===== config.mk =====
export PLATFORM = ihp-sg13g2
export DESIGN_NAME = sme_host_driver
export DESIGN_NICKNAME = d
export VERILOG_FILES = /design/src/rtl/sme_pkg.sv /design/src/rtl/sme_char_buf.sv /design/src/rtl/sme_host_driver.sv
export SDC_FILE = /design/constraint.sdc
export NUM_CORES = 1
export LEC_CHECK = 0
export BUFFER_PORTS_ARGS = -buffer_cell sg13g2_buf_4
export CORE_ASPECT_RATIO = 1.2
export CORE_MARGIN = 17
export CORE_UTILIZATION = 35
export CTS_CLUSTER_DIAMETER = 200
export DETAILED_ROUTE_END_ITERATION = 12
export HOLD_SLACK_MARGIN = 0.08
export SYNTH_ARGS = -nofsm -noshare
export SYNTH_HDL_FRONTEND = slang
export SYNTH_HIERARCHICAL = 1
export SYNTH_SLANG_ARGS = --single-unit

===== constraint.sdc =====
create_clock -name clk -period 2.3 [get_ports clk]
set_input_delay 0.345 -clock clk [delete_from_list [all_inputs] [get_ports clk]]
set_output_delay 0.345 -clock clk [all_outputs]
set_load 0.05 [all_outputs]

===== src/rtl/sme_pkg.sv =====
// Shared definitions for the SME host driver: FSM state encoding, the SME
// special-character codes and the default buffer geometry.
package sme_pkg;

    typedef enum logic [2:0] {
        ST_LOAD   = 3'd0,
        ST_SEND_S = 3'd1,
        ST_SEND_P = 3'd2,
        ST_WAIT   = 3'd3,
        ST_REPORT = 3'd4
    } state_e;

    // Characters with special meaning to the SME pattern matcher.
    localparam logic [7:0] CH_HEAD  = 8'h5E;  // '^' anchor to string start
    localparam logic [7:0] CH_TAIL  = 8'h24;  // '$' anchor to string end
    localparam logic [7:0] CH_ANY   = 8'h2E;  // '.' matches any character
    localparam logic [7:0] CH_SPACE = 8'h20;  // word separator

    localparam int MAX_STR_DEF = 32;
    localparam int MAX_PAT_DEF = 8;
    localparam int TIMEOUT_DEF = 64;
    localparam int TO_W_DEF    = 7;
    localparam int IDX_W       = 5;   // width of the SME match_index

endpackage


===== src/rtl/sme_char_buf.sv =====
// Byte buffer with write pointer, saturating length and sticky overflow.
// A write with restart_i set lands at address 0 and begins a new sequence.
module sme_char_buf #(
    parameter  int DEPTH = 8,
    localparam int AW    = $clog2(DEPTH),
    localparam int LW    = $clog2(DEPTH + 1)
) (
    input  logic          clk,
    input  logic          rst_n,
    input  logic          wr_en_i,
    input  logic          restart_i,
    input  logic [7:0]    wr_data_i,
    input  logic          clr_len_i,
    input  logic          clr_ovf_i,
    input  logic [AW-1:0] rd_addr_i,
    output logic [7:0]    rd_data_o,
    output logic [LW-1:0] len_o,
    output logic          ovf_next_o
);

    logic [7:0]    mem_q [DEPTH];
    logic [LW-1:0] len_q, len_d;
    logic [LW-1:0] base;
    logic          full;
    logic          ovf_q, ovf_d;

    // Address the incoming byte would occupy; at DEPTH it is dropped.
    assign base = restart_i ? '0 : len_q;
    assign full = (base == LW'(DEPTH));

    // Next length and overflow flag.
    always_comb begin
        len_d = len_q;
        ovf_d = ovf_q;
        if (clr_len_i) len_d = '0;
        if (clr_ovf_i) ovf_d = 1'b0;
        if (wr_en_i) begin
            if (restart_i) ovf_d = 1'b0;
            if (full) ovf_d = 1'b1;
            else      len_d = base + LW'(1);
        end
    end

    // Length and overflow state.
    always_ff @(posedge clk or negedge rst_n) begin
        if (!rst_n) begin
            len_q <= '0;
            ovf_q <= 1'b0;
        end else begin
            len_q <= len_d;
            ovf_q <= ovf_d;
        end
    end

    // Byte storage.
    // NOTE: the data array has no reset; only bytes below len_q are ever read,
    // so clearing it would only cost a reset net on every storage flop.
    always_ff @(posedge clk) begin
        if (wr_en_i && !full) mem_q[base[AW-1:0]] <= wr_data_i;
    end

    assign rd_data_o  = mem_q[rd_addr_i];
    assign len_o      = len_q;
    assign ovf_next_o = ovf_d;

endmodule


===== src/rtl/sme_host_driver.sv =====
// Host-side driver for the string matching engine: buffers string and pattern
// bytes from an upstream stream, replays them to the SME with contiguous
// framing, waits for the result pulse and presents it on a result handshake.
module sme_host_driver
    import sme_pkg::*;
#(
    parameter int MAX_STR = MAX_STR_DEF,
    parameter int MAX_PAT = MAX_PAT_DEF,
    parameter int TIMEOUT = TIMEOUT_DEF,
    parameter int TO_W    = TO_W_DEF
) (
    input  logic             clk,
    input  logic             reset,
    input  logic             in_valid,
    output logic             in_ready,
    input  logic             in_kind,
    input  logic [7:0]       in_char,
    input  logic             in_last,
    output logic [7:0]       chardata,
    output logic             isstring,
    output logic             ispattern,
    input  logic             valid,
    input  logic             match,
    input  logic [IDX_W-1:0] match_index,
    output logic             res_valid,
    input  logic             res_ready,
    output logic             res_match,
    output logic [IDX_W-1:0] res_index,
    output logic             res_timeout,
    output logic             res_ovf,
    output logic             res_err
);

    localparam int SLW = $clog2(MAX_STR + 1);
    localparam int PLW = $clog2(MAX_PAT + 1);
    localparam int SAW = $clog2(MAX_STR);
    localparam int PAW = $clog2(MAX_PAT);

    state_e           state_q, state_d;
    logic [SLW-1:0]   idx_q, idx_d;
    logic [TO_W-1:0]  to_cnt_q, to_cnt_d;
    logic             str_loaded_q, str_loaded_d;
    logic             str_dirty_q, str_dirty_d;
    logic             str_fresh_q, str_fresh_d;
    logic             pat_fresh_q, pat_fresh_d;

    logic             in_ready_q, in_ready_d;
    logic [7:0]       chardata_q, chardata_d;
    logic             isstring_q, isstring_d;
    logic             ispattern_q, ispattern_d;
    logic             res_valid_q, res_valid_d;
    logic             res_match_q, res_match_d;
    logic [IDX_W-1:0] res_index_q, res_index_d;
    logic             res_timeout_q, res_timeout_d;
    logic             res_ovf_q, res_ovf_d;
    logic             res_err_q, res_err_d;

    logic             beat, str_wr, pat_wr, rep_done, ovf_any;
    logic [SAW-1:0]   s_rd_addr;
    logic [PAW-1:0]   p_rd_addr;
    logic [7:0]       s_rd_data, p_rd_data, p_first;
    logic [SLW-1:0]   str_len;
    logic [PLW-1:0]   pat_len;
    logic             s_ovf_next, p_ovf_next;

    assign beat     = in_valid & in_ready_q;
    assign str_wr   = beat & ~in_kind;
    assign pat_wr   = beat & in_kind;
    assign rep_done = (state_q == ST_REPORT) & res_ready;
    assign ovf_any  = s_ovf_next | p_ovf_next;

    // Each buffer is read from address 0 until its own replay phase.
    assign s_rd_addr = (state_q == ST_SEND_S) ? idx_q[SAW-1:0] : '0;
    assign p_rd_addr = (state_q == ST_SEND_P) ? idx_q[PAW-1:0] : '0;

    // A one-byte pattern is still being written when its replay is set up,
    // so its first byte comes straight from the input.
    assign p_first = (pat_fresh_q || pat_len == '0) ? in_char : p_rd_data;

    sme_char_buf #(.DEPTH(MAX_STR)) u_str_buf (
        .clk        (clk),
        .rst_n      (reset),
        .wr_en_i    (str_wr),
        .restart_i  (str_fresh_q),
        .wr_data_i  (in_char),
        .clr_len_i  (1'b0),
        .clr_ovf_i  (rep_done),
        .rd_addr_i  (s_rd_addr),
        .rd_data_o  (s_rd_data),
        .len_o      (str_len),
        .ovf_next_o (s_ovf_next)
    );

    sme_char_buf #(.DEPTH(MAX_PAT)) u_pat_buf (
        .clk        (clk),
        .rst_n      (reset),
        .wr_en_i    (pat_wr),
        .restart_i  (pat_fresh_q),
        .wr_data_i  (in_char),
        .clr_len_i  (rep_done),
        .clr_ovf_i  (rep_done),
        .rd_addr_i  (p_rd_addr),
        .rd_data_o  (p_rd_data),
        .len_o      (pat_len),
        .ovf_next_o (p_ovf_next)
    );

    // Next-state and next-output logic for the load/send/wait/report sequence.
    always_comb begin
        // NOTE: every variable gets a default before the case so that no path
        // leaves one unassigned, which would otherwise infer a latch.
        state_d       = state_q;
        idx_d         = idx_q;
        to_cnt_d      = to_cnt_q;
        str_loaded_d  = str_loaded_q;
        str_dirty_d   = str_dirty_q;
        str_fresh_d   = str_fresh_q;
        pat_fresh_d   = pat_fresh_q;
        in_ready_d    = 1'b0;
        chardata_d    = '0;
        isstring_d    = 1'b0;
        ispattern_d   = 1'b0;
        res_valid_d   = res_valid_q;
        res_match_d   = res_match_q;
        res_index_d   = res_index_q;
        res_timeout_d = res_timeout_q;
        res_ovf_d     = res_ovf_q;
        res_err_d     = res_err_q;

        case (state_q)
            ST_LOAD: begin
                in_ready_d = 1'b1;
                if (str_wr) begin
                    str_dirty_d = 1'b1;
                    str_fresh_d = in_last;
                    pat_fresh_d = 1'b1;
                    if (in_last) str_loaded_d = 1'b1;
                end
                if (pat_wr) begin
                    pat_fresh_d = in_last;
                    str_fresh_d = 1'b1;
                    if (in_last) begin
                        in_ready_d = 1'b0;
                        if (!str_loaded_q) begin
                            state_d       = ST_REPORT;
                            res_valid_d   = 1'b1;
                            res_err_d     = 1'b1;
                            res_match_d   = 1'b0;
                            res_index_d   = '0;
                            res_timeout_d = 1'b0;
                            res_ovf_d     = ovf_any;
                        end else if (str_dirty_q) begin
                            state_d    = ST_SEND_S;
                            isstring_d = 1'b1;
                            chardata_d = s_rd_data;
                            idx_d      = SLW'(1);
                        end else begin
                            state_d     = ST_SEND_P;
                            ispattern_d = 1'b1;
                            chardata_d  = p_first;
                            idx_d       = SLW'(1);
                        end
                    end
                end
            end

            ST_SEND_S: begin
                if (idx_q < str_len) begin
                    isstring_d = 1'b1;
                    chardata_d = s_rd_data;
                    idx_d      = idx_q + SLW'(1);
                end else begin
                    state_d     = ST_SEND_P;
                    str_dirty_d = 1'b0;
                    ispattern_d = 1'b1;
                    chardata_d  = p_rd_data;
                    idx_d       = SLW'(1);
                end
            end

            ST_SEND_P: begin
                if (idx_q < SLW'(pat_len)) begin
                    ispattern_d = 1'b1;
                    chardata_d  = p_rd_data;
                    idx_d       = idx_q + SLW'(1);
                end else begin
                    state_d  = ST_WAIT;
                    to_cnt_d = '0;
                end
            end

            ST_WAIT: begin
                if (valid) begin
                    state_d       = ST_REPORT;
                    res_valid_d   = 1'b1;
                    res_match_d   = match;
                    res_index_d   = match_index;
                    res_timeout_d = 1'b0;
                    res_ovf_d     = ovf_any;
                    res_err_d     = 1'b0;
                end else if (to_cnt_q == TO_W'(TIMEOUT - 1)) begin
                    state_d       = ST_REPORT;
                    res_valid_d   = 1'b1;
                    res_match_d   = 1'b0;
                    res_index_d   = '0;
                    res_timeout_d = 1'b1;
                    res_ovf_d     = ovf_any;
                    res_err_d     = 1'b0;
                end else begin
                    to_cnt_d = to_cnt_q + TO_W'(1);
                end
            end

            ST_REPORT: begin
                if (res_ready) begin
                    state_d       = ST_LOAD;
                    in_ready_d    = 1'b1;
                    res_valid_d   = 1'b0;
                    res_match_d   = 1'b0;
                    res_index_d   = '0;
                    res_timeout_d = 1'b0;
                    res_ovf_d     = 1'b0;
                    res_err_d     = 1'b0;
                end
            end

            default: state_d = ST_LOAD;
        endcase
    end

    // State and registered outputs; reset also discards the buffered string.
    always_ff @(posedge clk or negedge reset) begin
        if (!reset) begin
            state_q       <= ST_LOAD;
            idx_q         <= '0;
            to_cnt_q      <= '0;
            str_loaded_q  <= 1'b0;
            str_dirty_q   <= 1'b0;
            str_fresh_q   <= 1'b1;
            pat_fresh_q   <= 1'b1;
            in_ready_q    <= 1'b0;
            chardata_q    <= '0;
            isstring_q    <= 1'b0;
            ispattern_q   <= 1'b0;
            res_valid_q   <= 1'b0;
            res_match_q   <= 1'b0;
            res_index_q   <= '0;
            res_timeout_q <= 1'b0;
            res_ovf_q     <= 1'b0;
            res_err_q     <= 1'b0;
        end else begin
            // NOTE: non-blocking assignments so every register samples the
            // pre-edge values regardless of statement order.
            state_q       <= state_d;
            idx_q         <= idx_d;
            to_cnt_q      <= to_cnt_d;
            str_loaded_q  <= str_loaded_d;
            str_dirty_q   <= str_dirty_d;
            str_fresh_q   <= str_fresh_d;
            pat_fresh_q   <= pat_fresh_d;
            in_ready_q    <= in_ready_d;
            chardata_q    <= chardata_d;
            isstring_q    <= isstring_d;
            ispattern_q   <= ispattern_d;
            res_valid_q   <= res_valid_d;
            res_match_q   <= res_match_d;
            res_index_q   <= res_index_d;
            res_timeout_q <= res_timeout_d;
            res_ovf_q     <= res_ovf_d;
            res_err_q     <= res_err_d;
        end
    end

    assign in_ready    = in_ready_q;
    assign chardata    = chardata_q;
    assign isstring    = isstring_q;
    assign ispattern   = ispattern_q;
    assign res_valid   = res_valid_q;
    assign res_match   = res_match_q;
    assign res_index   = res_index_q;
    assign res_timeout = res_timeout_q;
    assign res_ovf     = res_ovf_q;
    assign res_err     = res_err_q;

endmodule


===== ihp-sg13g2_excerpts/config.mk =====
# Excerpt of ihp-sg13g2/config.mk
# A value set with ?= is a default, which the design's own settings replace.
export DONT_USE_CELLS += \
sg13g2_lgcp_1 \
sg13g2_sighold \
sg13g2_slgcp_1 \
sg13g2_dfrbp_2
export IO_PLACER_V ?= Metal2
export IO_PLACER_H ?= Metal3
export CORE_MARGIN ?= 17.5
export PLACE_DENSITY ?= 0.65
export MIN_ROUTING_LAYER    ?= Metal2
export MAX_ROUTING_LAYER    ?= Metal5

===== ihp-sg13g2_excerpts/tech.lef =====
# Excerpt of ihp-sg13g2/lef/sg13g2_tech.lef
LAYER Metal1
  TYPE ROUTING ;
  DIRECTION HORIZONTAL ;
  PITCH 0.42 ;
  WIDTH 0.16 ;
END Metal1
LAYER Metal2
  TYPE ROUTING ;
  DIRECTION VERTICAL ;
  PITCH 0.48 ;
  WIDTH 0.20 ;
END Metal2
LAYER Metal3
  TYPE ROUTING ;
  DIRECTION HORIZONTAL ;
  PITCH 0.42 ;
  WIDTH 0.20 ;
END Metal3
LAYER Metal4
  TYPE ROUTING ;
  DIRECTION VERTICAL ;
  PITCH 0.48 ;
  WIDTH 0.20 ;
END Metal4
LAYER Metal5
  TYPE ROUTING ;
  DIRECTION HORIZONTAL ;
  PITCH 0.42 ;
  WIDTH 0.20 ;
END Metal5
# Excerpt of ihp-sg13g2/lef/sg13g2_stdcell.lef
SITE CoreSite
  CLASS CORE ;
  SIZE 0.48 BY 3.78 ;
END CoreSite

===== ihp-sg13g2_excerpts/setRC.tcl =====
# Excerpt of ihp-sg13g2/setRC.tcl
# Resistance in kohm and capacitance in pF, per um of wire. Final timing uses extracted values instead.
set_layer_rc -layer Metal2 -resistance 2.53519E-03 -capacitance 1.69121E-04
set_layer_rc -layer Metal3 -resistance 1.54329E-03 -capacitance 1.82832E-04
set_layer_rc -layer Metal4 -resistance 6.31424E-04 -capacitance 1.66454E-04
set_layer_rc -layer Metal5 -resistance 6.84051E-04 -capacitance 8.57431E-05
set_wire_rc -signal -resistance 2.07259E-03 -capacitance 1.73072E-04
set_wire_rc -clock -resistance 2.48603E-03 -capacitance 1.44812E-04

===== ihp-sg13g2_excerpts/cells.lib =====
/* An excerpt, not the whole library; the values are those that the flow read. It holds, for a
   selection of cell families, the type with the most total area after synthesis of the first run.
   Some cells of the worst setup path after synthesis of the first run are included. Delay tables
   are given for some arcs of that path, cut to the rows and columns near its slews and loads. Of an
   arc's conditions, only those that set its delay on the path are kept. The other tables are
   samples, cut to their first index points. Everything else is left out. */
/* ihp-sg13g2/lib/sg13g2_stdcell_typ_1p20V_25C.lib */
library (sg13g2_stdcell_typ_1p20V_25C) {
  delay_model : table_lookup;
  capacitive_load_unit (1,pf);
  leakage_power_unit : "1pW";
  time_unit : "1ns";
  voltage_unit : "1V";
  nom_temperature : 25;
  nom_voltage : 1.2;
  operating_conditions (sg13g2_stdcell_typ_1p20V_25C) {
    process : 1;
    temperature : 25;
    voltage : 1.2;
  }
  power_lut_template (POWER_7x7ds1) {
    variable_1 : input_transition_time;
    variable_2 : total_output_net_capacitance;
  }
  lu_table_template (TIMING_DELAY_7x7ds1) {
    variable_1 : input_net_transition;
    variable_2 : total_output_net_capacitance;
  }
  power_lut_template (passive_POWER_7x1ds1) {
    variable_1 : input_transition_time;
  }
  cell (sg13g2_a22oi_1) {
    area : 10.8486;
    pin (Y) {
      direction : "output";
      function : "!((A1*A2)+(B1*B2))";
      max_capacitance : 0.3;
      timing () {
        related_pin : "A1";
        timing_sense : negative_unate;
        timing_type : combinational;
        when : "(A2 * B1)";
        cell_rise (TIMING_DELAY_7x7ds1) {
          index_1 ("0.0186, 0.0966, 0.174");
          index_2 ("0.001, 0.0234");
          values ( \
            "0.0540753, 0.18555", \
            "0.082028, 0.218856", \
            "0.0986505, 0.246579" \
          );
        }
      }
    }
    pin (A1) {
      direction : "input";
      capacitance : 0.00310361;
    }
    pin (A2) {
      direction : "input";
      capacitance : 0.00309569;
    }
    pin (B1) {
      direction : "input";
      capacitance : 0.00303787;
    }
    pin (B2) {
      direction : "input";
      capacitance : 0.00301539;
    }
  }
  cell (sg13g2_and2_1) {
    area : 9.072;
    pin (X) {
      direction : "output";
      function : "(A*B)";
      max_capacitance : 0.3;
      timing () {
        related_pin : "B";
        timing_sense : positive_unate;
        timing_type : combinational;
        cell_rise (TIMING_DELAY_7x7ds1) {
          index_1 ("0.0186, 0.0966, 0.174");
          index_2 ("0.001, 0.0234, 0.039");
          values ( \
            "0.0708644, 0.139707, 0.183297", \
            "0.101782, 0.171414, 0.21506", \
            "0.12286, 0.19369, 0.237393" \
          );
        }
      }
    }
    pin (A) {
      direction : "input";
      capacitance : 0.00254256;
    }
    pin (B) {
      direction : "input";
      capacitance : 0.00253612;
    }
  }
  cell (sg13g2_buf_4) {
    area : 14.5152;
    pin (X) {
      direction : "output";
      function : "A";
      max_capacitance : 1.2;
      timing () {
        related_pin : "A";
        timing_sense : positive_unate;
        timing_type : combinational;
        cell_rise (TIMING_DELAY_7x7ds1) {
          index_1 ("0.0186, 0.0966");
          index_2 ("0.0936, 0.156");
          values ( \
            "0.146472, 0.190494", \
            "0.189354, 0.233147" \
          );
        }
      }
    }
    pin (A) {
      direction : "input";
      capacitance : 0.00370215;
    }
  }
  cell (sg13g2_buf_8) {
    area : 23.5872;
    cell_leakage_power : 692.69;
    pin (X) {
      direction : "output";
      function : "A";
      max_capacitance : 2.4;
    }
    pin (A) {
      direction : "input";
      capacitance : 0.00856578;
    }
  }
  cell (sg13g2_dfrbpq_1) {
    area : 48.9888;
    cell_leakage_power : 510.516;
    pin (Q) {
      direction : "output";
      function : "IQ";
      max_capacitance : 0.3;
    }
    pin (CLK) {
      direction : "input";
      capacitance : 0.00276968;
      internal_power () {
        rise_power (passive_POWER_7x1ds1) {
          index_1 ("0.0186, 0.0966");
          values ( \
            "0.0110468, 0.0106605" \
          );
        }
      }
    }
    pin (D) {
      direction : "input";
      capacitance : 0.00141962;
    }
    pin (RESET_B) {
      direction : "input";
      capacitance : 0.00508666;
    }
    ff (IQ,IQN) {
      clear : "RESET_B'";
      clocked_on : "CLK";
      next_state : "D";
    }
  }
  cell (sg13g2_mux2_1) {
    area : 18.144;
    cell_leakage_power : 246.339;
    pin (X) {
      direction : "output";
      function : "(!S*A0)+(S*A1)";
      max_capacitance : 0.3;
      internal_power () {
        related_pin : "S";
        rise_power (POWER_7x7ds1) {
          index_1 ("0.0186, 0.0966");
          index_2 ("0.001, 0.0234");
          values ( \
            "0.00907677, 0.00945737", \
            "0.00898543, 0.00934673" \
          );
        }
      }
    }
    pin (A0) {
      direction : "input";
      capacitance : 0.00278055;
    }
    pin (A1) {
      direction : "input";
      capacitance : 0.00288461;
    }
    pin (S) {
      direction : "input";
      capacitance : 0.00505031;
    }
  }
  cell (sg13g2_mux4_1) {
    area : 38.1024;
    pin (X) {
      direction : "output";
      function : "(A0*(!S0*!S1))+(A1*(S0*!S1))+(A2*(!S0*S1))+(A3*(S0*S1))";
      max_capacitance : 0.3;
      timing () {
        related_pin : "S0";
        timing_sense : negative_unate;
        timing_type : combinational;
        when : "(A2 * !A3 * S1)";
        cell_fall (TIMING_DELAY_7x7ds1) {
          index_1 ("0.0966, 0.174");
          index_2 ("0.001, 0.0234, 0.039");
          values ( \
            "0.234428, 0.315231, 0.355565", \
            "0.259685, 0.3404, 0.380296" \
          );
        }
      }
    }
    pin (A0) {
      direction : "input";
      capacitance : 0.0027824;
    }
    pin (A1) {
      direction : "input";
      capacitance : 0.00275974;
    }
    pin (A2) {
      direction : "input";
      capacitance : 0.00278105;
    }
    pin (A3) {
      direction : "input";
      capacitance : 0.00284281;
    }
    pin (S0) {
      direction : "input";
      capacitance : 0.00824878;
    }
    pin (S1) {
      direction : "input";
      capacitance : 0.00501805;
    }
  }
  cell (sg13g2_o21ai_1) {
    area : 9.072;
    cell_leakage_power : 126.64;
    pin (Y) {
      direction : "output";
      function : "!((A1+A2)*B1)";
      max_capacitance : 0.3;
      timing () {
        related_pin : "B1";
        timing_sense : negative_unate;
        timing_type : combinational;
        when : "(!A1 * A2)";
        cell_fall (TIMING_DELAY_7x7ds1) {
          index_1 ("0.0186, 0.0966");
          index_2 ("0.001, 0.0234, 0.039");
          values ( \
            "0.0305325, 0.125421, 0.189685", \
            "0.0513187, 0.164905, 0.230136" \
          );
        }
      }
    }
    pin (A1) {
      direction : "input";
      capacitance : 0.00337155;
    }
    pin (A2) {
      direction : "input";
      capacitance : 0.0033406;
    }
    pin (B1) {
      direction : "input";
      capacitance : 0.00320963;
    }
  }
}

* Cells and area after synthesis of the first run, for the excerpt's cell types
** Instances and area
- dfrbpq_1 :: count 373, area 18272.8 um2
- mux2_1 :: count 342, area 6205.2 um2
- mux4_1 :: count 76, area 2895.8 um2
- buf_8 :: count 35, area 825.6 um2
- o21ai_1 :: count 65, area 589.7 um2
- buf_4 :: count 31, area 450.0 um2
- a22oi_1 :: count 28, area 303.8 um2
- and2_1 :: count 21, area 190.5 um2
- types not in the excerpt (32) :: count 387, area 3556.2 um2
- all cells :: count 1358, area 33289.6 um2

* Cell delays on the worst setup path before layout of the first run
OpenSTA, ideal clock, no wires.
** Launch
- Path kind :: reg-to-reg
- Launch clock arrival :: 0.0000 ns
** Arc by arc
- dfrbpq_1 :: timing arc CLK to Q, transitions rise to rise, input slew 0.0000 ns, load capacitance 0.0169 pF, cell delay 0.1934 ns
- buf_1 :: timing arc A to X, transitions rise to rise, input slew 0.0780 ns, load capacitance 0.0295 pF, cell delay 0.1582 ns
- and2_1 :: timing arc A to X, transitions rise to rise, input slew 0.1284 ns, load capacitance 0.0167 pF, cell delay 0.1562 ns
- and2_1 :: timing arc B to X, transitions rise to rise, input slew 0.0812 ns, load capacitance 0.0087 pF, cell delay 0.1196 ns
- buf_8 :: timing arc A to X, transitions rise to rise, input slew 0.0496 ns, load capacitance 0.0300 pF, cell delay 0.0823 ns
- buf_4 :: timing arc A to X, transitions rise to rise, input slew 0.0297 ns, load capacitance 0.0983 pF, cell delay 0.1559 ns
- mux4_1 :: timing arc S0 to X, transitions rise to fall, input slew 0.1117 ns, load capacitance 0.0028 pF, cell delay 0.2459 ns
- mux4_1 :: timing arc A3 to X, transitions fall to fall, input slew 0.0384 ns, load capacitance 0.0028 pF, cell delay 0.1861 ns
- mux2_1 :: timing arc A1 to X, transitions fall to fall, input slew 0.0407 ns, load capacitance 0.0031 pF, cell delay 0.1131 ns
- a22oi_1 :: timing arc A1 to Y, transitions fall to rise, input slew 0.0360 ns, load capacitance 0.0033 pF, cell delay 0.0740 ns
- o21ai_1 :: timing arc B1 to Y, transitions rise to fall, input slew 0.0737 ns, load capacitance 0.0014 pF, cell delay 0.0473 ns
** End of the path
- Data arrival time :: 1.5319 ns
- Required time :: 2.1779 ns
- Setup slack :: 0.6460 ns

==> tab_implementation.tex, run 1 <==
\begin{tabular}{lr}
\hline
Metric & Value \\
\hline
\multicolumn{2}{l}{\textbf{Logic synthesis}} \\
\quad Portion of the post-synthesis area used by sequential elements & 54.9\% \\
\quad Top cells by instance count after synthesis & dfrbpq\_1, mux2\_1, mux4\_1, o21ai\_1, nand2\_1 \\
\quad Cell accounting for the most synthesized area & dfrbpq\_1 \\
\quad Area of the mapped netlist & 33300 sq um \\
\quad Syn. warnings & 5 \\
\quad Library cells used by synthesis & 40 \\
\quad Count of mapped cells out of synthesis & 1358 \\
\quad Top cell type's share of synthesized area & 54.9\% \\
\quad Cell with the most instances after synthesis & dfrbpq\_1 \\
\quad Leading register cell type out of synthesis & dfrbpq\_1 \\
\quad Total of flip-flops plus latches after synthesis & 373 \\
\quad Syn avg cell area & 24.5 sq um \\
\quad Most area-consuming cells after synthesis & dfrbpq\_1, mux2\_1, mux4\_1 \\
\multicolumn{2}{l}{\textbf{Finish}} \\
\quad Filler cell count & 5376 \\
\quad Final Net Count & 1815 \\
\quad Fraction of final layout cells with drive strength greater than 1 & 9.70\% \\
\quad Signed area change from the synthesized netlist to the final layout & 14.8\% \\
\quad Number of antenna cells inserted & 0 \\
\multicolumn{2}{l}{\textbf{STA}} \\
\quad Max-fanout violation count & 0 \\
\quad Final count of hold timing violations & 0 \\
\quad RSZ-0062 raised after global routing & no \\
\quad Worst slew margin relative to its limit & 65.3\% \\
\quad Max Clock Skew & 9.00 ps \\
\quad Share of the clock period used by the worst path after layout & 90.8\% \\
\quad Setup-violating endpoint count in the final report & 0 \\
\quad Max-slew violation total from the final report & 0 \\
\quad Final total negative setup slack & 0 ps \\
\quad Worst-margin pin slew & 870 ps \\
\quad Post-layout minimum cycle time & 2090 ps \\
\quad Worst path setup slack after routing & 212 ps \\
\quad Highest Clock Rate & 0.479 GHz \\
\multicolumn{2}{l}{\textbf{Setup path}} \\
\quad Arrival time reported for the critical path endpoint & 2220 ps \\
\quad Worst-path maximum fanout & 8 \\
\quad Crit path capture type & flip-flop \\
\quad Required time of the critical path & 2430 ps \\
\quad Category of the critical setup timing path & flip-flop to flip-flop \\
\quad Launching element type of the critical path & flip-flop \\
\multicolumn{2}{l}{\textbf{Floorplan}} \\
\quad Die Width & 316 um \\
\quad Height of the die & 372 um \\
\quad Full die area & 117000 sq um \\
\quad Standard-cell rows & 88 \\
\quad Tapcell count & 0 \\
\quad Starting Density & 35.6\% \\
\quad Std-Cell Core Area & 93400 sq um \\
\quad Num ports & 42 \\
\multicolumn{2}{l}{\textbf{GRT}} \\
\quad GR Layer Usage Metal4 & 0.0287\% \\
\quad Grt peak-use layer & Metal2 \\
\quad Global routing usage on Metal3 & 9.95\% \\
\quad Antenna violations before repair & 0 \\
\quad GRT Resource Usage Total & 6.49\% \\
\quad Overall overflow remaining after global route & 0 \\
\quad Number of global-route vias before repair & 11906 \\
\quad First-pass GRT wire length & 88.7 mm \\
\quad Maximum number of pins on one net before global-route repair & 9 \\
\quad Metal2 routing resource usage after global routing & 16.6\% \\
\multicolumn{2}{l}{\textbf{Drt}} \\
\quad Iter 0 DRT Violations & 581 \\
\quad Final antenna-violating net count & 0 \\
\quad Routed Metal3 length & 24.9 mm \\
\quad Metal2 Wirelength & 32.2 mm \\
\quad DRC Markers & 0 \\
\quad Via-per-instance ratio & 6.24 \\
\quad Total detailed-routing wirelength & 58.5 mm \\
\quad WL Metal4 & 1.49 mm \\
\quad First-pass iteration count of the detailed router & 4 \\
\quad Wirelength per Cell & 32.6 um \\
\quad Vias & 11189 \\
\multicolumn{2}{l}{\textbf{Power}} \\
\quad Tot Pwr & 0.0185 W \\
\quad Leakage Power & 3700 nW \\
\quad Worst IR drop on VDD & 7200 uV \\
\quad Power per standard cell area & 485 nW/um\^{}2 \\
\multicolumn{2}{l}{\textbf{Place}} \\
\quad Worst setup slack before clock tree synthesis & 234 ps \\
\quad Count of buffers from port buffering & 41 \\
\quad HPWL after detailed placement & 44.4 mm \\
\quad RePlAce Congestion & 0.445 \\
\multicolumn{2}{l}{\textbf{Clock network}} \\
\quad Clk slew on worst S/H paths & 30 ps \\
\quad Clock latency of the later-clocked register in the worst-skew pair & 280 ps \\
\quad CTS tree & built \\
\quad Post-CTS setup buffer count & 0 \\
\quad Maximum level of the CTS H-tree & 3 \\
\quad Clock net sink count & 373 \\
\quad Hold Buf Count CTS & 0 \\
\quad TritonCTS Buffers & 56 \\
\quad CTS Root Buffer Type & buf\_16 \\
\quad Longest Clk Path Bufs & 3 \\
\quad Number of cells upsized or downsized after cts & 0 \\
\multicolumn{2}{l}{\textbf{Hold path}} \\
\quad Worst min path class & primary input to flip-flop \\
\multicolumn{2}{l}{\textbf{Status}} \\
\quad Outcome & finished, final reports clean \\
\multicolumn{2}{l}{\textbf{Run}} \\
\quad Max Cap Violations & 0 \\
\hline
\end{tabular}
==> sequential cells by signal, indices dropped and copies added, names as in the netlist, 4 cells and up <==
name / flops
u_pat_buf/len_o: 4
to_cnt_q: 7
chardata: 8
u_str_buf/len_o: 6
u_str_buf/mem_q: 256
u_pat_buf/mem_q: 64
res_index: 5
idx_q: 6
==> power by group <==
group | internal [W] | switching, W
Clock | 0.00363 | 0.00189
Sequential | 0.00948 | 0.000228
Combinational | 0.00171 | 0.00160
Total | 0.0148 | 0.00372
==> cells by family (layout without fill, tap and decap cells) <==
logic type,Yosys count,after routing,share of synthesized area (%)
mux,418,418,27.3
flops,373,373,54.9
simple gates,276,276,7.66
buf+inv,160,277,6.11
compound gates,122,122,3.68
xor+xnor,6,6,0.262
other cells,3,322,0.0654
==> critical path, cell delays in order, from the launching register on <==
cell and delay (ps):
dfrbpq_1 220, nor2_1 140, and2_1 200, and2_1 290, buf_8 170, buf_4 140
mux4_1 240, mux4_1 250, mux2_1 140, a22oi_1 80, o21ai_1 60
==> path summary, 6_finish.rpt <==
path / start / end / slack (ps) / depth (start not counted)
hold reg to reg: to_cnt_q[6]$_DFFE_PN0P_ / to_cnt_q[6]$_DFFE_PN0P_ / 290 / 1
min in group asynchronous: reset / res_valid$_DFFE_PN0P_ / 280 / 1
setup reg to reg: state_q[1]$_DFFE_PN0P_ / chardata[5]$_DFF_PN0_ / 210 / 10
hold / removal: match_index[0] / res_index[0]$_DFFE_PN0P_ / 250 / 3
max in group asynchronous: reset / idx_q[2]$_DFFE_PN0P_ / 1500 / 3
setup / recovery: state_q[1]$_DFFE_PN0P_ / chardata[5]$_DFF_PN0_ / 210 / 10
==> placed cells by master (no fill, tap or decap), types with 2 or more instances in the layout <==
cell type / instances
or2_1: 9
mux2_1: 342
nand2b_1: 44
nor2_2: 25
nor4_2: 2
tiehi: 320
nand2_2: 3
a21oi_1: 14
xor2_1: 4
or3_1: 2
buf_16: 57
a221oi_1: 6
nor2b_2: 3
and2_1: 21
inv_1: 35
nor4_1: 4
nor2_1: 32
buf_1: 109
tielo: 2
nand3b_1: 8
nand4_1: 10
dfrbpq_1: 373
buf_8: 9
buf_2: 18
xnor2_1: 2
nand3_1: 22
mux4_1: 76
buf_4: 47
nand2_1: 54
nor2b_1: 21
nor3_2: 6
nor3_1: 8
a21o_1: 8
a22oi_1: 28
o21ai_1: 65
==> through the flow <==
stage                     instances  util, %  hold slack, ps  instance area, sq um
after floorplan                1677        -             262                 35600
after global placement         1736     38.1             278                 35600
after global routing           1794     40.9             199                 38200
after detailed placement       1736     38.1             281                 35600
final                          1794     40.9             247                 38200
after CTS                      1794     40.9             197                 38200
==> area by class of cell <==
cell class	count	area (sq um)	area share, %
clock buffers	58	2610	6.83
flip-flops and latches	373	18300	47.8
tie cells	322	2340	6.12
repair buffers	182	1830	4.78
inverters	37	209	0.546
multi-input cells	822	13000	33.9
==> per-layer routing <==
metal | vias to the layer above | share of wire (%)
Metal1 | 5776 | -
Metal2 | 5203 | 55
Metal3 | 210 | 43
Metal4 | 0 | 2.5
Metal5 | - | 0
No activity file was read; power rests on OpenSTA's default activity.
==> run 2, diff against run 1 <==
PLACE_DENSITY = 0.61   (was not set)
SYNTH_HIERARCHICAL = not set   (was 1)
==> tab_implementation.tex, run 2 <==
\begin{tabular}{lr}
\hline
Metric & Value \\
\hline
\multicolumn{2}{l}{\textbf{GRT}} \\
\quad Overall overflow remaining after global route & 0 (unchanged) \\
\quad GRT Resource Usage Total & 8.17\% (+1.7 points) \\
\quad Maximum number of pins on one net before global-route repair & 9 (unchanged) \\
\quad First-pass GRT wire length & 113 mm (+27\%) \\
\quad Antenna violations before repair & 0 (unchanged) \\
\quad Number of global-route vias before repair & 14418 (+21\%) \\
\multicolumn{2}{l}{\textbf{Finish}} \\
\quad Utilization of the core after routing & 40.7\% (-0.20 points) \\
\quad Area of all placed cells without fillers & 39800 sq um (+4.0\%) \\
\quad Most frequent standard cell in the layout excluding fill and tap cells & dfrbpq\_1 \\
\quad Signed area change from the synthesized netlist to the final layout & 14.5\% \\
\quad Most frequent cells in the layout & dfrbpq\_1, mux2\_1, tiehi \\
\quad Filler cell count & 5889 (+9.5\%) \\
\quad Largest register FFs & 256 (unchanged) \\
\quad Number of antenna cells inserted & 0 (unchanged) \\
\quad Fraction of final layout cells with drive strength greater than 1 & 5.98\% (-3.7 points) \\
\quad Post-Layout Cell Count & 2192 (+22\%) \\
\quad Final Net Count & 2213 (+22\%) \\
\multicolumn{2}{l}{\textbf{Setup path}} \\
\quad Gate family responsible for the most delay along the worst path & buffers and inverters \\
\quad Crit path cell chain & buf\_1 > nor2b\_1 > buf\_1 > nand2\_1 > buf\_1 > a21oi\_1 > o21ai\_1 > a21o\_1 > a21oi\_1 > a21o\_1 \\
\quad Launching element type of the critical path & flip-flop \\
\quad Crit Reg-Reg Startpoint & state\_q[2]\$\_DFFE\_PN0P\_ \\
\quad Cell mode on critical path & buf\_1 \\
\quad Category of the critical setup timing path & flip-flop to flip-flop \\
\quad Worst stage delay on the critical path & 300 ps (about the same) \\
\quad Worst-path maximum fanout & 8 (unchanged) \\
\quad Reg-to-reg critical path endpoint & chardata[5]\$\_DFF\_PN0\_ \\
\quad Reg2Reg Setup Slack & 210 ps (about the same) \\
\quad Crit path capture type & flip-flop \\
\quad Sum of buffers and inverters on the critical path & 3 (+1) \\
\quad Slowest CP cell & nand2\_1 \\
\quad Arrival time reported for the critical path endpoint & 2250 ps (+30 ps) \\
\quad Required time of the critical path & 2460 ps (+30 ps) \\
\quad Cell count of the worst reg-to-reg path & 10 (unchanged) \\
\multicolumn{2}{l}{\textbf{Drt}} \\
\quad Final antenna-violating net count & 0 (unchanged) \\
\quad Total detailed-routing wirelength & 77.3 mm (+32\%) \\
\quad Via-per-instance ratio & 6.53 (+4.6\%) \\
\quad Wirelength per Cell & 35.3 um (+8.1\%) \\
\quad Iter 0 DRT Violations & 1200 (+110\%) \\
\quad First-pass iteration count of the detailed router & 5 (+1) \\
\quad DRC Markers & 0 (unchanged) \\
\quad Vias & 14306 (+28\%) \\
\multicolumn{2}{l}{\textbf{Logic synthesis}} \\
\quad Syn avg cell area & 19.7 sq um (-20\%) \\
\quad Total of flip-flops plus latches after synthesis & 373 (unchanged) \\
\quad Syn. warnings & 1 (-4) \\
\quad Cell accounting for the most synthesized area & dfrbpq\_1 \\
\quad Most area-consuming cells after synthesis & dfrbpq\_1, mux2\_1, o21ai\_1 \\
\quad Cell with the most instances after synthesis & dfrbpq\_1 \\
\quad Top cell type's share of synthesized area & 52.6\% (-2.3 points) \\
\quad Library cells used by synthesis & 37 (-7.5\%) \\
\quad Count of mapped cells out of synthesis & 1766 (+30\%) \\
\quad Top cells by instance count after synthesis & dfrbpq\_1, mux2\_1, o21ai\_1, nand2\_1 \\
\quad Leading register cell type out of synthesis & dfrbpq\_1 \\
\quad Portion of the post-synthesis area used by sequential elements & 52.6\% (-2.3 points) \\
\quad Area of the mapped netlist & 34700 sq um (+4.3\%) \\
\multicolumn{2}{l}{\textbf{Run}} \\
\quad Max Cap Violations & 0 (unchanged) \\
\multicolumn{2}{l}{\textbf{Place}} \\
\quad HPWL after detailed placement & 60.3 mm (+36\%) \\
\quad Count of buffers from port buffering & 41 (unchanged) \\
\quad Instance area after placement & 37100 sq um (+4.3\%) \\
\quad RePlAce Congestion & 0.516 (+16\%) \\
\quad Cell Count Post-Placement & 2134 (+23\%) \\
\multicolumn{2}{l}{\textbf{STA}} \\
\quad Worst slew margin relative to its limit & 77.6\% (+12 points) \\
\quad Setup-violating endpoint count in the final report & 0 (unchanged) \\
\quad Max-slew violation total from the final report & 0 (unchanged) \\
\quad Final total negative setup slack & 0 ps (unchanged) \\
\quad Max Clock Skew & 11.5 ps (+2.51 ps) \\
\quad Share of the clock period used by the worst path after layout & 90.7\% (about the same) \\
\quad Final count of hold timing violations & 0 (unchanged) \\
\quad Worst-margin pin slew & 562 ps (-308 ps) \\
\quad RSZ-0062 raised after global routing & no \\
\quad Max-fanout violation count & 0 (unchanged) \\
\quad Post-layout minimum cycle time & 2090 ps (-1.88 ps) \\
\quad Highest Clock Rate & 0.479 GHz (about the same) \\
\multicolumn{2}{l}{\textbf{Floorplan}} \\
\quad Height of the die & 379 um (+1.9\%) \\
\quad Tapcell count & 0 (unchanged) \\
\quad Starting Density & 35.6\% (-0.084 points) \\
\quad Full die area & 122000 sq um (+3.9\%) \\
\quad Standard-cell rows & 90 (+2.3\%) \\
\quad Std-Cell Core Area & 97700 sq um (+4.5\%) \\
\quad Num ports & 42 (unchanged) \\
\quad Die Width & 322 um (+1.9\%) \\
\multicolumn{2}{l}{\textbf{Clock network}} \\
\quad CTS tree & built \\
\quad Clock net sink count & 373 (unchanged) \\
\quad Hold Buf Count CTS & 0 (unchanged) \\
\quad Longest Clk Path Bufs & 3 (unchanged) \\
\quad Maximum level of the CTS H-tree & 3 (unchanged) \\
\quad TritonCTS Buffers & 56 (unchanged) \\
\quad Post-CTS setup buffer count & 0 (unchanged) \\
\quad Number of cells upsized or downsized after cts & 0 (unchanged) \\
\quad Clock latency of the later-clocked register in the worst-skew pair & 290 ps (about the same) \\
\quad CTS Root Buffer Type & buf\_16 \\
\quad Clk slew on worst S/H paths & 30 ps (about the same) \\
\multicolumn{2}{l}{\textbf{Power}} \\
\quad Power per standard cell area & 471 nW/um\^{}2 (-2.9\%) \\
\quad Leakage Power & 3830 nW (+3.7\%) \\
\quad Worst IR drop on VDD & 5690 uV (-21\%) \\
\multicolumn{2}{l}{\textbf{Hold path}} \\
\quad Terminating pin of the worst hold path & res\_index[1]\$\_DFFE\_PN0P\_ \\
\quad Worst min path class & primary input to flip-flop \\
\quad Hold Path Cell Cnt & 3 (unchanged) \\
\quad Hold Startpoint & match\_index[1] \\
\multicolumn{2}{l}{\textbf{Status}} \\
\quad Outcome & finished, final reports clean \\
\hline
\end{tabular}
==> run 2: changes by cell type after synthesis, sizes merged, moves of 19 or more <==
cell / change
o21ai: +96
buf: +88
mux4: -54
nand2: +52
a21oi: +50
inv: +46
a221oi: +32
nor3: +29
nand4: +24
a21o: +19
==> run 2: how the worst max path moves through the flow <==
| stage | startpoint | end | slack [ps] | cells after the start |
|---|---|---|---|---|
| 2_1_floorplan | in_kind | chardata[4]$_DFF_PN0_ | 800 | 11 |
| 3_3_place_gp | state_q[2]$_DFFE_PN0P_ | chardata[5]$_DFF_PN0_ | 280 | 10 |
| 3_5_place_dp | state_q[2]$_DFFE_PN0P_ | chardata[5]$_DFF_PN0_ | 290 | 10 |
| 4_1_cts | state_q[2]$_DFFE_PN0P_ | chardata[5]$_DFF_PN0_ | 260 | 10 |
| 5_1_grt | state_q[2]$_DFFE_PN0P_ | chardata[4]$_DFF_PN0_ | 90 | 10 |
| 6_report | state_q[2]$_DFFE_PN0P_ | chardata[5]$_DFF_PN0_ | 210 | 10 |
==> run 2: per-stage QoR <==
stage / hold WS, ps / power [W] / setup slack [ps]
2_1_floorplan: 258 / 0.0123 / 801
3_3_place_gp: 270 / 0.0131 / 280
3_5_place_dp: 270 / 0.0132 / 291
4_1_cts: 190 / 0.0187 / 263
5_1_grt: 178 / 0.0193 / 86.3
6_report: 255 / 0.0187 / 213
==> run 2: report_power, final <==
group / switching [W] / total, W / internal, W
combinational: 0.00213 / 0.00334 / 0.00121
sequential: 0.000295 / 0.00984 / 0.00954
clock: 0.00191 / 0.00555 / 0.00363
total: 0.00434 / 0.0187 / 0.0144
==> run 2: cell type report <==
| cell class | count | area [sq um] | share of cell area [%] |
|---|---|---|---|
| clock buffer | 58 | 2610 | 6.56 |
| inverter | 83 | 455 | 1.15 |
| multi-input combinational | 1098 | 13900 | 34.8 |
| sequential | 373 | 18300 | 46.0 |
| tie | 320 | 2320 | 5.84 |
| timing repair buffer | 260 | 2240 | 5.64 |
==> run 2: worst reg2reg max path: stages (launching register included) <==
cell	delay, ps
dfrbpq_1	190
buf_1	160
nor2b_1	280
buf_1	220
nand2_1	300
buf_1	230
a21oi_1	110
o21ai_1	120
a21o_1	160
a21oi_1	80
a21o_1	110
==> run 2: kinds of logic (layout without fill, tap and decap cells) <==
logic type / after synthesis / after routing / share of synthesized area, %
multiplexers: 348 / 348 / 19.4
XOR/XNOR: 2 / 2 / 0.0836
AO/OA/AOI/OAI: 322 / 322 / 9.46
other: 1 / 320 / 0.0209
buffers and inverters: 294 / 401 / 7.46
AND/OR/NAND/NOR: 426 / 426 / 10.9
flip-flops: 373 / 373 / 52.6
==> run 2: per-layer routing <==
layer | routed length [um] | vias to the layer above | GRT usage [%]
Metal1 | - | 7041 | -
Metal2 | 40800 | 6727 | 20.9
Metal3 | 31800 | 522 | 12.0
Metal4 | 4620 | 16 | 0.677
Metal5 | 109 | - | 0
==> run 3, diff against run 2 <==
CELL_PAD_IN_SITES_DETAIL_PLACEMENT = 0   (was not set)
CELL_PAD_IN_SITES_GLOBAL_PLACEMENT = 1   (was not set)
PLACE_DENSITY = 0.67   (was 0.61)
SYNTH_HIERARCHICAL = 1   (was not set)
==> tab_implementation.tex, run 3 (synthesis gave the netlist of run 1 again) <==
\begin{tabular}{lr}
\hline
Metric & Value \\
\hline
\multicolumn{2}{l}{\textbf{Setup path}} \\
\quad Cell count of the worst reg-to-reg path & 10 (unchanged) \\
\quad Crit Reg-Reg Startpoint & state\_q[2]\$\_DFFE\_PN0P\_ \\
\quad Crit path capture type & flip-flop \\
\quad Slowest CP cell & mux4\_1 \\
\quad Reg2Reg Setup Slack & 190 ps (-20 ps) \\
\quad Required time of the critical path & 2430 ps (-30 ps) \\
\quad Worst-path maximum fanout & 8 (unchanged) \\
\quad Reg-to-reg critical path endpoint & chardata[6]\$\_DFF\_PN0\_ \\
\quad Worst stage delay on the critical path & 320 ps (+20 ps) \\
\quad Arrival time reported for the critical path endpoint & 2240 ps (about the same) \\
\quad Launching element type of the critical path & flip-flop \\
\quad Category of the critical setup timing path & flip-flop to flip-flop \\
\quad Crit path cell chain & nor2\_1 > and2\_1 > and2\_1 > buf\_4 > buf\_2 > mux4\_1 > mux4\_1 > mux2\_1 > a22oi\_1 > o21ai\_1 \\
\multicolumn{2}{l}{\textbf{Run}} \\
\quad Max Cap Violations & 0 (unchanged) \\
\multicolumn{2}{l}{\textbf{Drt}} \\
\quad Final antenna-violating net count & 0 (unchanged) \\
\quad First-pass iteration count of the detailed router & 6 (+1) \\
\quad DRC Markers & 0 (unchanged) \\
\quad Via-per-instance ratio & 6.12 (-6.3\%) \\
\quad Iter 0 DRT Violations & 416 (-65\%) \\
\quad Total detailed-routing wirelength & 59.7 mm (-23\%) \\
\quad Wirelength per Cell & 33.3 um (-5.7\%) \\
\quad Vias & 10979 (-23\%) \\
\multicolumn{2}{l}{\textbf{Clock network}} \\
\quad Clock net sink count & 373 (unchanged) \\
\quad TritonCTS Buffers & 56 (unchanged) \\
\quad Clk slew on worst S/H paths & 30 ps (about the same) \\
\quad CTS tree & built \\
\quad CTS Root Buffer Type & buf\_16 \\
\quad Hold Buf Count CTS & 0 (unchanged) \\
\quad Longest Clk Path Bufs & 3 (unchanged) \\
\quad Maximum level of the CTS H-tree & 3 (unchanged) \\
\quad Clock latency of the later-clocked register in the worst-skew pair & 280 ps (about the same) \\
\multicolumn{2}{l}{\textbf{GRT}} \\
\quad Grt peak-use layer & Metal2 \\
\quad GRT Resource Usage Total & 6.61\% (-1.6 points) \\
\quad Metal2 routing resource usage after global routing & 15.7\% (-5.2 points) \\
\quad Antenna violations before repair & 0 (unchanged) \\
\quad Maximum number of pins on one net before global-route repair & 9 (unchanged) \\
\quad GR Layer Usage Metal4 & 0.0395\% (-0.64 points) \\
\quad Global routing usage on Metal3 & 11.1\% (-0.95 points) \\
\quad First-pass GRT wire length & 89.5 mm (-21\%) \\
\quad Overall overflow remaining after global route & 0 (unchanged) \\
\quad Number of global-route vias before repair & 12065 (-16\%) \\
\multicolumn{2}{l}{\textbf{Finish}} \\
\quad Largest register FFs & 256 (unchanged) \\
\quad Number of antenna cells inserted & 0 (unchanged) \\
\quad Final Net Count & 1816 (-18\%) \\
\quad Most frequent cells in the layout & dfrbpq\_1, mux2\_1, tiehi \\
\quad Signed area change from the synthesized netlist to the final layout & 14.8\% \\
\quad Area of all placed cells without fillers & 38200 sq um (-3.9\%) \\
\quad Fraction of final layout cells with drive strength greater than 1 & 9.58\% (+3.6 points) \\
\quad Post-Layout Cell Count & 1795 (-18\%) \\
\quad Most frequent standard cell in the layout excluding fill and tap cells & dfrbpq\_1 \\
\multicolumn{2}{l}{\textbf{STA}} \\
\quad Setup-violating endpoint count in the final report & 0 (unchanged) \\
\quad Max-slew violation total from the final report & 0 (unchanged) \\
\quad Post-layout minimum cycle time & 2110 ps (+18.8 ps) \\
\quad Max-fanout violation count & 0 (unchanged) \\
\quad RSZ-0062 raised after global routing & no \\
\quad Worst slew margin relative to its limit & 66.6\% (-11 points) \\
\quad Max Clock Skew & 9.27 ps (-2.24 ps) \\
\quad Highest Clock Rate & 0.475 GHz (-0.89\%) \\
\quad Worst path setup slack after routing & 195 ps (-18.8 ps) \\
\quad Final count of hold timing violations & 0 (unchanged) \\
\quad Worst-margin pin slew & 838 ps (+276 ps) \\
\quad Share of the clock period used by the worst path after layout & 91.5\% (+0.82 points) \\
\multicolumn{2}{l}{\textbf{Floorplan}} \\
\quad Num ports & 42 (unchanged) \\
\quad Full die area & 117000 sq um (-3.7\%) \\
\quad Starting Density & 35.6\% (+0.084 points) \\
\quad Height of the die & 372 um (-1.9\%) \\
\quad Standard-cell rows & 88 (-2.2\%) \\
\quad Std-Cell Core Area & 93400 sq um (-4.3\%) \\
\quad Die Width & 316 um (-1.9\%) \\
\quad Tapcell count & 0 (unchanged) \\
\multicolumn{2}{l}{\textbf{Place}} \\
\quad Count of buffers from port buffering & 41 (unchanged) \\
\quad HPWL after detailed placement & 44.8 mm (-26\%) \\
\quad RePlAce Congestion & 0.444 (-14\%) \\
\quad Worst setup slack before clock tree synthesis & -14.5 ps (-305 ps) \\
\quad Instance area after placement & 35600 sq um (-4.2\%) \\
\quad Cell Count Post-Placement & 1734 (-19\%) \\
\multicolumn{2}{l}{\textbf{Power}} \\
\quad Worst IR drop on VDD & 35700 uV (+530\%) \\
\quad Leakage Power & 3690 nW (-3.6\%) \\
\quad Power per standard cell area & 487 nW/um\^{}2 (+3.4\%) \\
\multicolumn{2}{l}{\textbf{Hold path}} \\
\quad Worst min path class & primary input to flip-flop \\
\quad Hold Startpoint & match\_index[1] \\
\quad Hold Path Cell Cnt & 3 (unchanged) \\
\quad Terminating pin of the worst hold path & res\_index[1]\$\_DFFE\_PN0P\_ \\
\multicolumn{2}{l}{\textbf{Status}} \\
\quad Outcome & finished, final reports clean \\
\hline
\end{tabular}
==> run 3: cell types whose count changed in the layout (fill, tap and decap cells not counted), moves of 32 or more <==
cell	previous run	this run
a21oi_1	64	14
a221oi_1	38	6
buf_1	201	113
inv_1	81	35
mux4_1	22	76
nand2_1	107	54
nor2_1	70	32
o21ai_1	161	65
==> run 3: layout make-up <==
type                            instances  area, sq um
Clock buffer                           58         2610
Fill cell                            5424        55200
Tie cell                              322         2340
Timing Repair Buffer                  183         1830
Sequential cell                       373        18300
Inverter                               37          209
Multi-Input combinational cell        822        13000
==> run 3: worst max-delay path by stage <==
stage,slack [ps],depth (start not counted),from,to
floorplan,650,10,state_q[0]$_DFFE_PN0P_,chardata[0]$_DFF_PN0_
global placement,0.3,11,state_q[2]$_DFFE_PN0P_,chardata[2]$_DFF_PN0_
detailed placement,-10,11,state_q[2]$_DFFE_PN0P_,chardata[2]$_DFF_PN0_
CTS,110,11,state_q[2]$_DFFE_PN0P_,chardata[2]$_DFF_PN0_
global route,30,10,state_q[2]$_DFFE_PN0P_,chardata[2]$_DFF_PN0_
finish,190,10,state_q[2]$_DFFE_PN0P_,chardata[6]$_DFF_PN0_
==> run 3: where the power goes <==
part	internal (W)	switching, W	total, W
clock network	0.00363	0.00195	0.00559
registers	0.00947	0.000231	0.00971
logic	0.00172	0.00161	0.00333
total	0.0148	0.00379	0.0186
==> run 3: through the flow <==
| stage | utilization (%) | setup TNS (ps) | total power (W) | hold WS (ps) |
|---|---|---|---|---|
| floorplan | - | 0 | 0.0124 | 262 |
| global placement | 38.1 | 0 | 0.0131 | 278 |
| detailed placement | 38.1 | -14.5 | 0.0131 | 283 |
| CTS | 40.9 | 0 | 0.0187 | 205 |
| global route | 40.9 | 0 | 0.0192 | 206 |
| finish | 40.9 | 0 | 0.0186 | 242 |
==> run 3: critical path, delay by kind of cell (launching register included) <==
family | cells | cell delay, ps
AO/OA/AOI/OAI | 2 | 170
buffers and inverters | 2 | 400
flip-flops | 1 | 230
multiplexers | 3 | 680
AND/OR/NAND/NOR | 3 | 490
==> run 3: repair_timing <==
action,in CTS,in global routing
pin swaps,0,1
setup endpoints to repair,1,2
resized for setup,1,1
setup buffers,0,3
==> run 3: metal layers <==
| metal | wire [um] | vias to the layer above |
|---|---|---|
| Metal1 | - | 5775 |
| Metal2 | 31500 | 5134 |
| Metal3 | 27500 | 70 |
| Metal4 | 767 | 0 |
| Metal5 | 0 | - |
